**src/rtl/maxnet_pkg.sv**
```systemverilog
// Shared definitions for the MaxNet winner-take-all sequencer.
// State encodings are exported as plain localparams so monitors can compare against them.
package maxnet_pkg;

    localparam logic [2:0] S_IDLE   = 3'd0;
    localparam logic [2:0] S_LOAD   = 3'd1;
    localparam logic [2:0] S_CHECK  = 3'd2;
    localparam logic [2:0] S_WAIT   = 3'd3;
    localparam logic [2:0] S_UPDATE = 3'd4;
    localparam logic [2:0] S_DONE   = 3'd5;

    typedef enum logic [2:0] {
        ST_IDLE   = S_IDLE,
        ST_LOAD   = S_LOAD,
        ST_CHECK  = S_CHECK,
        ST_WAIT   = S_WAIT,
        ST_UPDATE = S_UPDATE,
        ST_DONE   = S_DONE
    } state_t;

    // Wait-counter width: enough to hold PU_LAT-1, never narrower than one bit.
    function automatic int cnt_width(input int lat);
        return (lat <= 1) ? 1 : $clog2(lat + 1);
    endfunction

endpackage

```
**src/rtl/maxnet_wait_counter.sv**
```systemverilog
// Loadable down-counter that paces the PU pipeline latency between t-register updates.
module maxnet_wait_counter
    import maxnet_pkg::*;
#(
    parameter int W = 1
) (
    input  logic         clk,
    input  logic         rst,
    input  logic         load,
    input  logic [W-1:0] load_value,
    input  logic         dec,
    output logic         zero
);

    logic [W-1:0] count_q;

    // Load takes priority; decrement stops at zero.
    always_ff @(posedge clk or negedge rst) begin
        if (!rst) begin
            count_q <= '0;
        end else if (load) begin
            count_q <= load_value;
        end else if (dec && (count_q != '0)) begin
            count_q <= count_q - W'(1);
        end
    end

    assign zero = (count_q == '0);

endmodule

```
**src/rtl/maxnet_controller.sv**
```systemverilog
// Sequencer for the 4-neuron MaxNet datapath: load inputs, then commit PU results
// into t until the datapath reports a single survivor.
// Optional iteration cap enabled by defining MAXNET_TIMEOUT_EN.
//
//  state  | meaning
//  IDLE   | waiting for start
//  LOAD   | neuron inputs into x and t registers
//  CHECK  | look at dp_done (and the iteration cap)
//  WAIT   | PU pipeline settling, PU_LAT cycles
//  UPDATE | activation outputs committed into t
//  DONE   | result valid, waiting for a new start
module maxnet_controller
    import maxnet_pkg::*;
#(
    parameter int PU_LAT   = 2,
    parameter int ITER_W   = 6,
    parameter int MAX_ITER = 31
) (
    input  logic              clk,
    input  logic              rst,
    input  logic              start,
    input  logic              dp_done,
    output logic              ld_x,
    output logic              ld_t,
    output logic              sel_t,
    output logic              busy,
    output logic              result_valid,
    output logic [ITER_W-1:0] iter_count,
    output logic              timeout_err
);

    localparam int CNT_W = cnt_width(PU_LAT);
    localparam logic [CNT_W-1:0] WAIT_INIT = (PU_LAT > 0) ? CNT_W'(PU_LAT - 1) : '0;
    localparam logic [ITER_W-1:0] ITER_SAT = '1;

    state_t state_q;
    state_t state_d;
    logic   wait_load;
    logic   wait_dec;
    logic   wait_zero;
    logic   timeout_hit;

    maxnet_wait_counter #(
        .W(CNT_W)
    ) u_wait_counter (
        .clk       (clk),
        .rst       (rst),
        .load      (wait_load),
        .load_value(WAIT_INIT),
        .dec       (wait_dec),
        .zero      (wait_zero)
    );

`ifdef MAXNET_TIMEOUT_EN
    assign timeout_hit = (iter_count == ITER_W'(MAX_ITER));

    // Timeout flag: cleared at the start of a search, set when the cap ends it.
    always_ff @(posedge clk or negedge rst) begin
        if (!rst) begin
            timeout_err <= 1'b0;
        end else if (state_q == ST_LOAD) begin
            timeout_err <= 1'b0;
        end else if ((state_q == ST_CHECK) && !dp_done && timeout_hit) begin
            timeout_err <= 1'b1;
        end
    end
`else
    logic [31:0] unused_max_iter;
    assign unused_max_iter = 32'(MAX_ITER);
    assign timeout_hit     = 1'b0;
    assign timeout_err     = 1'b0;
`endif

    // State register.
    always_ff @(posedge clk or negedge rst) begin
        if (!rst) begin
            state_q <= ST_IDLE;
        end else begin
            state_q <= state_d;
        end
    end

    // Iteration counter: cleared in LOAD, saturating increment per UPDATE.
    always_ff @(posedge clk or negedge rst) begin
        if (!rst) begin
            iter_count <= '0;
        end else if (state_q == ST_LOAD) begin
            iter_count <= '0;
        end else if ((state_q == ST_UPDATE) && (iter_count != ITER_SAT)) begin
            iter_count <= iter_count + ITER_W'(1);
        end
    end

    // Next-state and Moore output decode.
    always_comb begin
        state_d      = state_q;
        ld_x         = 1'b0;
        ld_t         = 1'b0;
        sel_t        = 1'b0;
        busy         = 1'b0;
        result_valid = 1'b0;
        wait_load    = 1'b0;
        wait_dec     = 1'b0;
        case (state_q)
            ST_IDLE: begin
                if (start) state_d = ST_LOAD;
            end
            ST_LOAD: begin
                ld_x    = 1'b1;
                ld_t    = 1'b1;
                sel_t   = 1'b1;
                busy    = 1'b1;
                state_d = ST_CHECK;
            end
            ST_CHECK: begin
                busy = 1'b1;
                if (dp_done || timeout_hit) begin
                    state_d = ST_DONE;
                end else if (PU_LAT > 0) begin
                    wait_load = 1'b1;
                    state_d   = ST_WAIT;
                end else begin
                    state_d = ST_UPDATE;
                end
            end
            ST_WAIT: begin
                busy = 1'b1;
                if (wait_zero) state_d = ST_UPDATE;
                else           wait_dec = 1'b1;
            end
            ST_UPDATE: begin
                ld_t    = 1'b1;
                busy    = 1'b1;
                state_d = ST_CHECK;
            end
            ST_DONE: begin
                result_valid = 1'b1;
                if (start) state_d = ST_LOAD;
            end
            default: state_d = ST_IDLE;
        endcase
    end

endmodule
```
**config.mk**
```make
export PLATFORM = asap7
export DESIGN_NAME = maxnet_controller
export DESIGN_NICKNAME = d
export VERILOG_FILES = /design/src/rtl/maxnet_pkg.sv /design/src/rtl/maxnet_wait_counter.sv /design/src/rtl/maxnet_controller.sv
export SDC_FILE = /design/constraint.sdc
export NUM_CORES = 1
export LEC_CHECK = 0
export BUFFER_PORTS_ARGS = -buffer_cell BUFx2_ASAP7_75t_R
export CORE_MARGIN = 0.75
export CORE_UTILIZATION = 49
export CORNER = TC
export CTS_CLUSTER_SIZE = 25
export DETAILED_ROUTE_END_ITERATION = 6
export GPL_ROUTABILITY_DRIVEN = 0
export PLACE_DENSITY_LB_ADDON = 0.2
export SYNTH_ARGS = -nofsm -noshare
export SYNTH_HDL_FRONTEND = slang
export SYNTH_HIERARCHICAL = 1
export SYNTH_MINIMUM_KEEP_SIZE = 0
export SYNTH_SLANG_ARGS = --single-unit
```
**constraint.sdc**
```tcl
# times in ps, capacitances in fF
create_clock -name clk -period 240 [get_ports clk]
set_input_delay 24 -clock clk [delete_from_list [all_inputs] [get_ports clk]]
set_output_delay 24 -clock clk [all_outputs]
set_load 1 [all_outputs]
```
Word-level counts from Yosys, hierarchy flattened
Cells that the tools add are included.
{"block": "totals", "word_cells": 40, "ramBits": 0, "reg_bits": 11, "out_inout_bits": 12, "inputBits": 4, "mem_count": 0, "latchBits": 0, "romBits": 0}
{"block": "op_classes", "magnitude_cmp": 0, "n_eq_ne": 8, "bitwise": 0, "multipliers": 0, "reduce_logical": 11, "muxes": 16, "add_sub_neg": 2, "div_mod_pow": 0, "n_shift": 0}
{"op": "6-bit two-way mux", "n": 2}
{"op": "3-bit case mux with 4 select lines", "n": 1}
{"op": "3-bit two-way mux", "n": 3}
{"op": "1-bit two-way mux", "n": 8}
{"op": "6-bit by 1-bit adder with 6-bit output (second input constant)", "n": 1}
{"op": "3-bit by 2-bit == test with 1-bit output (second input constant)", "n": 2}
{"op": "3-bit == test (second input constant)", "n": 2}
{"op": "6-bit != test (second input constant)", "n": 1}
{"op": "2-bit nonzero test", "n": 3}
{"op": "2-bit two-way mux", "n": 2}
{"op": "2-bit by 1-bit != test with 1-bit output (second input constant)", "n": 2}
{"op": "2-bit OR reduction", "n": 2}
{"op": "4-bit OR reduction", "n": 1}
{"op": "3-bit by 1-bit == test with 1-bit output (second input constant)", "n": 1}
{"op": "3-bit logical NOT", "n": 1}
{"op": "1-bit logical AND", "n": 2}
{"op": "2-bit logical NOT", "n": 1}
{"op": "2-bit AND reduction", "n": 1}
{"op": "2-bit by 1-bit subtractor with 2-bit output (second input constant)", "n": 1}

Logic depth before layout (Yosys ltp)
Gate-level depths: netlist of the first run.
{"block": "logic_depth", "word_depth": 6, "ltp_mapped": 7, "depth_no_buf": 6}

Modules after synthesis
Netlist of the first run, hierarchy kept.
{"mod": "maxnet_controller", "seq_area_each_um2": 3.412, "instances": 1, "area_each_um2": 9.637, "cells_each": 79}
{"mod": "maxnet_wait_counter", "seq_area_each_um2": 0.758, "instances": 1, "area_each_um2": 1.604, "cells_each": 11}

Worst setup path before layout of the first run
OpenSTA, ideal clock, no wires.
{"block": "synth_path", "path_kind": "reg2reg", "from": "register state_q[2]", "to": "register u_wait_counter.count_q[0]", "path_stages_with_launch": 7, "path_buffers": 1, "t_arrival_ps": 213.3, "slack_ps": 7.9, "setup_time_ps": 18.8, "t_required_ps": 221.2, "synth_period_minus_slack_ps": 232.1, "cell_sequence": "DFFASRHQNx1 -> BUFx2 -> AND2x2 -> AND3x1 -> INVx1 -> OAI21x1 -> OA22x2"}
{"block": "synth_via", "elab_cells_between_ends": 7, "cone_classes": "2 x eq/ne; 3 x mux; 2 x reduce/logical"}
{"element": "from (decl)", "line": "maxnet_controller.sv:36", "source": "state_t state_q;"}
{"element": "from (signal assigned)", "line": "maxnet_controller.sv:79", "source": "state_q <= state_d;"}
{"element": "3-bit by 2-bit == test with 1-bit output (*)", "line": "maxnet_controller.sv:104", "source": "case (state_q)"}
{"element": "1-bit two-way mux (*)", "line": "maxnet_controller.sv:104"}
{"element": "net wait_load", "line": "maxnet_controller.sv:38", "source": "logic wait_load;"}
{"element": "2-bit two-way mux / 2-bit nonzero test (equally long branches)"}
{"element": "to (signal assigned)", "line": "maxnet_wait_counter.sv:22", "source": "count_q <= load_value;"}
{"element": "to (signal assigned)", "line": "maxnet_wait_counter.sv:24", "source": "count_q <= count_q - W'(1);"}
{"element": "to (decl)", "line": "maxnet_wait_counter.sv:15", "source": "logic [W-1:0] count_q;"}
The timed path passes the listed nets; every way through them passes the cells marked *.
A chain may end at the register's enable or synchronous reset.

Worst setup path after layout of the first run
{"block": "layout_path", "from": "register state_q[0]", "to": "output port result_valid"}
{"block": "layout_via", "elab_chain_len": 2}
{"element": "3-bit == test", "line": "maxnet_controller.sv:104"}
{"element": "1-bit two-way mux", "line": "maxnet_controller.sv:104"}
{"element": "to (decl)", "line": "maxnet_controller.sv:27", "source": "output logic result_valid,"}
No other way between the ends.

==> results of run 1 <==
-- timing repair --
action                     4_1_cts  5_1_grt
resized for setup                3       10
pin swaps                        2        2
hold buffers                     2        0
setup endpoints to repair        3        8
gates cloned                     0        0
hold endpoints to repair        11        0
setup buffers                    5        3
-- cell type report --
class | count | area (um^2) | area share
clock buffers | 4 | 0.292 | 0.0182
flip-flops and latches | 11 | 4.17 | 0.260
well taps | 34 | 0.991 | 0.0618
inverters | 17 | 0.787 | 0.0491
tie cells | 14 | 0.612 | 0.0382
repair buffers | 36 | 3.25 | 0.203
multi-input cells | 53 | 5.93 | 0.370
-- flip-flops by register name, indices dropped and copies added (netlist names) --
| register | flops |
|---|---|
| iter_count | 6 |
| u_wait_counter/count_q | 2 |
| state_q | 3 |
-- how the worst max path moves through the flow --
stage,from,endpoint,slack (ps),cells past startpoint
6_report,state_q[0],result_valid,4,4
5_1_grt,state_q[0],result_valid,-5,4
4_1_cts,state_q[0],result_valid,-0.4,4
3_5_place_dp,state_q[0],iter_count[2],21,4
3_3_place_gp,iter_count[3],iter_count[0],20,4
2_1_floorplan,state_q[2],u_wait_counter/count_q[0],8,6
-- cells in the final DEF, fill, tap and decap left out, types with 3 or more instances in the layout --
| cell | netlist | final |
|---|---|---|
| OR4x1 | 3 | 3 |
| DFFASRHQNx1 | 11 | 11 |
| INVx1 | 14 | 14 |
| NOR2x1 | 3 | 3 |
| AND2x2 | 6 | 5 |
| INVx2 | 3 | 3 |
| BUFx3 | 1 | 18 |
| OAI21x1 | 4 | 4 |
| TIEHIx1 | 2 | 12 |
| OR3x1 | 6 | 6 |
| AO21x1 | 7 | 7 |
| BUFx6f | 1 | 5 |
| BUFx2 | 3 | 17 |
-- stage by stage --
stage	setup TNS, ps	hold WS (ps)
global placement	0	28.2
global route	-6.35	9.50
finish	0	9.81
detailed placement	0	28.8
CTS	-0.413	10.3
floorplan	0	2.84
-- logic make-up (layout without fill, tap and decap cells) --
group / Yosys count / count (layout) / share of synthesized area
xor gates and xnor gates: 2 / 2 / 0.0285
AOI/OAI and AO/OA: 24 / 24 / 0.249
other: 3 / 14 / 0.0117
buffers and inverters: 23 / 57 / 0.121
DFF: 11 / 11 / 0.371
and+or+nand+nor: 27 / 27 / 0.219
-- cell usage after synthesis, types with 2 or more instances --
cell type | number | area, um^2
NAND2x1 | 2 | 0.175
AO32x1 | 2 | 0.233
BUFx2 | 3 | 0.219
DFFASRHQNx1 | 11 | 4.17
OR3x1 | 6 | 0.525
AND2x2 | 6 | 0.525
OAI21x1 | 4 | 0.467
NOR2x1 | 3 | 0.262
AOI211x1 | 2 | 0.350
OA211x2 | 2 | 0.233
AND3x1 | 4 | 0.350
TIEHIx1 | 2 | 0.0875
AO21x1 | 7 | 0.612
INVx1 | 14 | 0.612
OA21x2 | 2 | 0.204
OR4x1 | 3 | 0.306
INVx2 | 3 | 0.175
-- tightest hold or removal path, cell delays in order --
cell and delay, ps:
BUFx2 13, BUFx2 15, BUFx2 32
-- routing by layer --
metal,track usage,wire [um],up-vias
M1,-,-,380
M2,0.166,80,475
M3,0.148,110,67
M4,0.0187,20,17
M5,0.0280,9,0
M6,0,0,0
M7,0,0,-
-- power groups by stage --
stage / clock network [W] / registers (W) / logic [W]
2_1_floorplan: 0 / 0.0000901 / 0.000173
3_3_place_gp: 0 / 0.0000929 / 0.000224
3_5_place_dp: 0 / 0.0000931 / 0.000225
4_1_cts: 0.0000362 / 0.0000928 / 0.000252
5_1_grt: 0.0000387 / 0.0000944 / 0.000292
6_report: 0.0000352 / 0.0000926 / 0.000279
==> run metrics, run 1 <==
Setup Viol. Count Final 0; Post-Place Setup Slack between 20 and 25 ps; Crit-path slowest cell DFFASRHQNx1; flops & latches, synth 11; r2r worst-path depth 6; Slew Limit Headroom 0.821; P_sw 0.000159 W; crit path cell chain INVx2 > BUFx6f > AND3x4 > BUFx6f; Final Cycle Share 0.982; maximum vdd drop 12100 uV; final total power just over 0.0004 W; PwrDens around 25000 nW/um^2; critical path required time ~220 ps; Top Family by Delay on Critical Path flip-flops; Setup Skew about 2.5 ps; hold crit path type input pin to asynchronous set/reset pin; via-per-instance ratio approximately 5.6; DRT antenna net count 0; post-detail-place hpwl roughly 170 um; Fill cells 115; LEAKAGE roughly 13 nW; number of global-route vias before repair ~950; Core Region 21.8 um^2; placed instance count roughly 160; Global Route Usage Sum 0.0740; sequential area share after synthesis 0.371; Initial Util 0.515; maxcap violations 0; Cell Count, Final, Fillers Out 169; Synth cell types 31; layout cell share with drive strength beyond 1 0.452; synthesized netlist cell count 90; Max Clock Freq 4240 MHz; Routed WL between 200 and 250 um; Logic pwr share 0.686; RR Endpoint iter_count[3]; FFs w/ async S/R, synth 1.00; grt ovf 0; routed len/inst 1.30 um; Detailed Route Iter0 Violations 32; vias ~940; Internal approximately 0.00025 W; unrepaired setup endpoints after global routing yes; Chip Height 6.29 um; Pre-antenna DRT Iters 3; DRC Markers 0; Avg Cell Area, Syn about 0.12 um^2; max-slew violations 0; clock buffers created by TritonCTS 3; Slowest Stage Delay on Critical Path slightly above 80 ps; CTS max path bufs 2; Syn. warnings 33; flop-to-flop setup slack 8 ps; Flop pwr share 0.228; Horiz. Die Dim around 6.3 um; H-tree depth 1; Util after Layout 0.735; switch share 0.391; CTS sink count 11; Final nets 140; Worst setup SP type flip-flop; CTS tree done; dpl cell area about 14 um^2; slew at the pin closest to its max-slew limit around 57 ps; Tmin final between 200 and 250 ps; R2R Path Start state_q[2]; Clock Latency Late Sink approximately 40 ps; WS Path Type flip-flop to output port; clock root buffer BUFx2; Post-Syn Area between 10 and 15 um^2; Top Ports 16; Critical Path Most Common Cell BUFx6f; Antenna Cells 0; Worst-path clk slew around 22 ps; die area 39.6 um^2; CP arrival ~210 ps; Final Hold Vio Count 0; port buffer count 14; clock power share 0.087; row count 17; Crit. End Element output port; largest net degree at the start of global routing 12; status completed; Final WS setup approximately 4.2 ps; first-pass GRT wire length roughly 390 um; critical path buffer and inverter count 3; Layout area overhead 42.7%; critical path fanouts, max 4; fin area 16.0 um^2; Top FF cell, synth DFFASRHQNx1
No activity file was read; power rests on OpenSTA's default activity.
==> inputs of run 2 (changes only) <==
MAX_ROUTING_LAYER = M5   (was unset)
==> run metrics, run 2 (synthesized netlist as in run 1, its figures left out) <==
status completed; Pre-antenna DRT Iters 2; Final Hold Vio Count 0; clock root buffer BUFx2; Crit. End Element output port; maximum vdd drop between 10000 and 15000 uV; Internal around 0.00024 W; crit path cell chain NAND2x2 > XNOR2x2 > BUFx3; Layout area overhead 41.0%; Logic pwr share 0.681; via-per-instance ratio 5.89; die area between 30 and 40 um^2; WS Path Type flip-flop to output port; max-slew violations 0; vias between 1k and 1.5k; Detailed Route Iter0 Violations just under 50; M3 WL 123 um; CTS sink count 11; Flop pwr share 0.230; Fill cells roughly 120; number of global-route vias before repair about 920; Slew Limit Headroom 0.818; DRC Markers 0; CTS tree done; Top Ports 16; layout cell share with drive strength beyond 1 0.471; Worst-path clk slew 23 ps; PwrDens 25500 nW/um^2; slew at the pin closest to its max-slew limit a little under 60 ps; Antenna Cells 0; Max Clock Freq approximately 4200 MHz; first-pass GRT wire length between 300 and 400 um; Clock Latency Late Sink approximately 41 ps; row count 17; DRT antenna net count 0; Final Cycle Share 0.981; register with the most flip-flops iter_count; Slowest Stage Delay on Critical Path 82 ps; most common cell after layout, fill and taps aside BUFx3; unrepaired setup endpoints after global routing yes; Routed WL between 200 and 250 um; Setup Viol. Count Final 0; Horiz. Die Dim roughly 6.3 um; Routed M2 length ~81 um; Global Route Usage Sum 0.0975; Tmin final 235 ps; Chip Height roughly 6.3 um; Largest regs iter_count x6, state_q x3, u_wait_counter/count_q x2; Hold WS approximately 9.8 ps; hold crit path type input pin to asynchronous set/reset pin; P_sw ~0.00016 W; Worst setup SP type flip-flop; WL M4 19 um; LEAKAGE about 13 nW; clock buffers created by TritonCTS 3; port buffer count 14; clock power share 0.089; CTS max path bufs 2; Setup TNS 0 ps; maxcap violations 0; most frequent cells in the layout 20 x BUFx3, 19 x BUFx2, 12 x INVx1, 12 x TIEHIx1, 11 x DFFASRHQNx1; post-detail-place hpwl approximately 170 um; critical path required time between 200 and 250 ps; critical path fanouts, max 4; switch share 0.400; Largest register FFs 6; grt ovf 0; Setup Skew ~2.4 ps; largest net degree at the start of global routing 15; H-tree depth 1; Initial Util 0.515; routed len/inst 1.38 um; Final nets between 100 and 150; Crit-path slowest cell DFFASRHQNx1; CP arrival about 210 ps; Core Region between 20 and 25 um^2
[run 2: cell types whose count changed in the layout (fill, tap and decap cells not counted), sizes merged]
cell | previous run | this run
BUF | 40 | 41
[run 2: final cells by class]
class / count / area [um^2] / area share
inverters: 17 / 0.816 / 0.0515
well taps: 34 / 0.991 / 0.0626
clock buffers: 4 / 0.292 / 0.0184
multi-input cells: 53 / 5.83 / 0.368
tie cells: 14 / 0.612 / 0.0386
repair buffers: 37 / 3.13 / 0.198
flip-flops and latches: 11 / 4.17 / 0.263
[run 2: per-layer routing]
metal	part of all wire	global-route usage
M6	0	-
M3	0.52	0.152
M4	0.081	0.0198
M2	0.34	0.163
M5	0.047	0.0301
M7	0	-
[run 2: power groups by stage]
stage | clock network, W | logic [W] | registers, W
after global placement | 0 | 0.000224 | 0.0000929
after detailed placement | 0 | 0.000226 | 0.0000929
after global routing | 0.0000383 | 0.000289 | 0.0000948
after floorplan | 0 | 0.000173 | 0.0000901
after CTS | 0.0000360 | 0.000251 | 0.0000926
final | 0.0000361 | 0.000275 | 0.0000930
[run 2: final timing paths]
check / from / to / slack (ps) / cells past startpoint
max: state_q[0] / busy / 5 / 3
min in group clk: start / state_q[2] / 12 / 3
max reg2reg: state_q[0] / iter_count[2] / 8 / 6
min reg2reg: iter_count[3] / iter_count[3] / 69 / 1
min: rst / iter_count[4] / 10 / 3
max in group asynchronous: rst / iter_count[1] / 211 / 3
[run 2: worst max-delay path: cells and delay by family, from the launching register on]
family	cells	cell delay [ps]
buf+inv	1	18
xor+xnor	1	40
flops	1	82
simple gates	1	30
[run 2: timing repair]
action | CTS | global route
pin swaps | 2 | 4
setup endpoints to repair | 3 | 7
hold buffers | 2 | 0
gates resized for setup | 4 | 6
endpoints found under the hold margin | 11 | 0
setup buffers | 4 | 6
[run 2: stage by stage]
step / cell area, um^2 / total power (W) / std cells / util / setup slack (ps)
6_report: 15.8 / 0.000404 / 170 / 0.727 / 4.68
3_5_place_dp: 14.3 / 0.000319 / 155 / 0.654 / 20.6
4_1_cts: 15.3 / 0.000379 / 165 / 0.700 / -0.395
3_3_place_gp: 14.3 / 0.000317 / 155 / 0.654 / 19.8
5_1_grt: 15.8 / 0.000422 / 170 / 0.727 / -2.13
2_1_floorplan: 11.7 / 0.000263 / 101 / - / 7.88
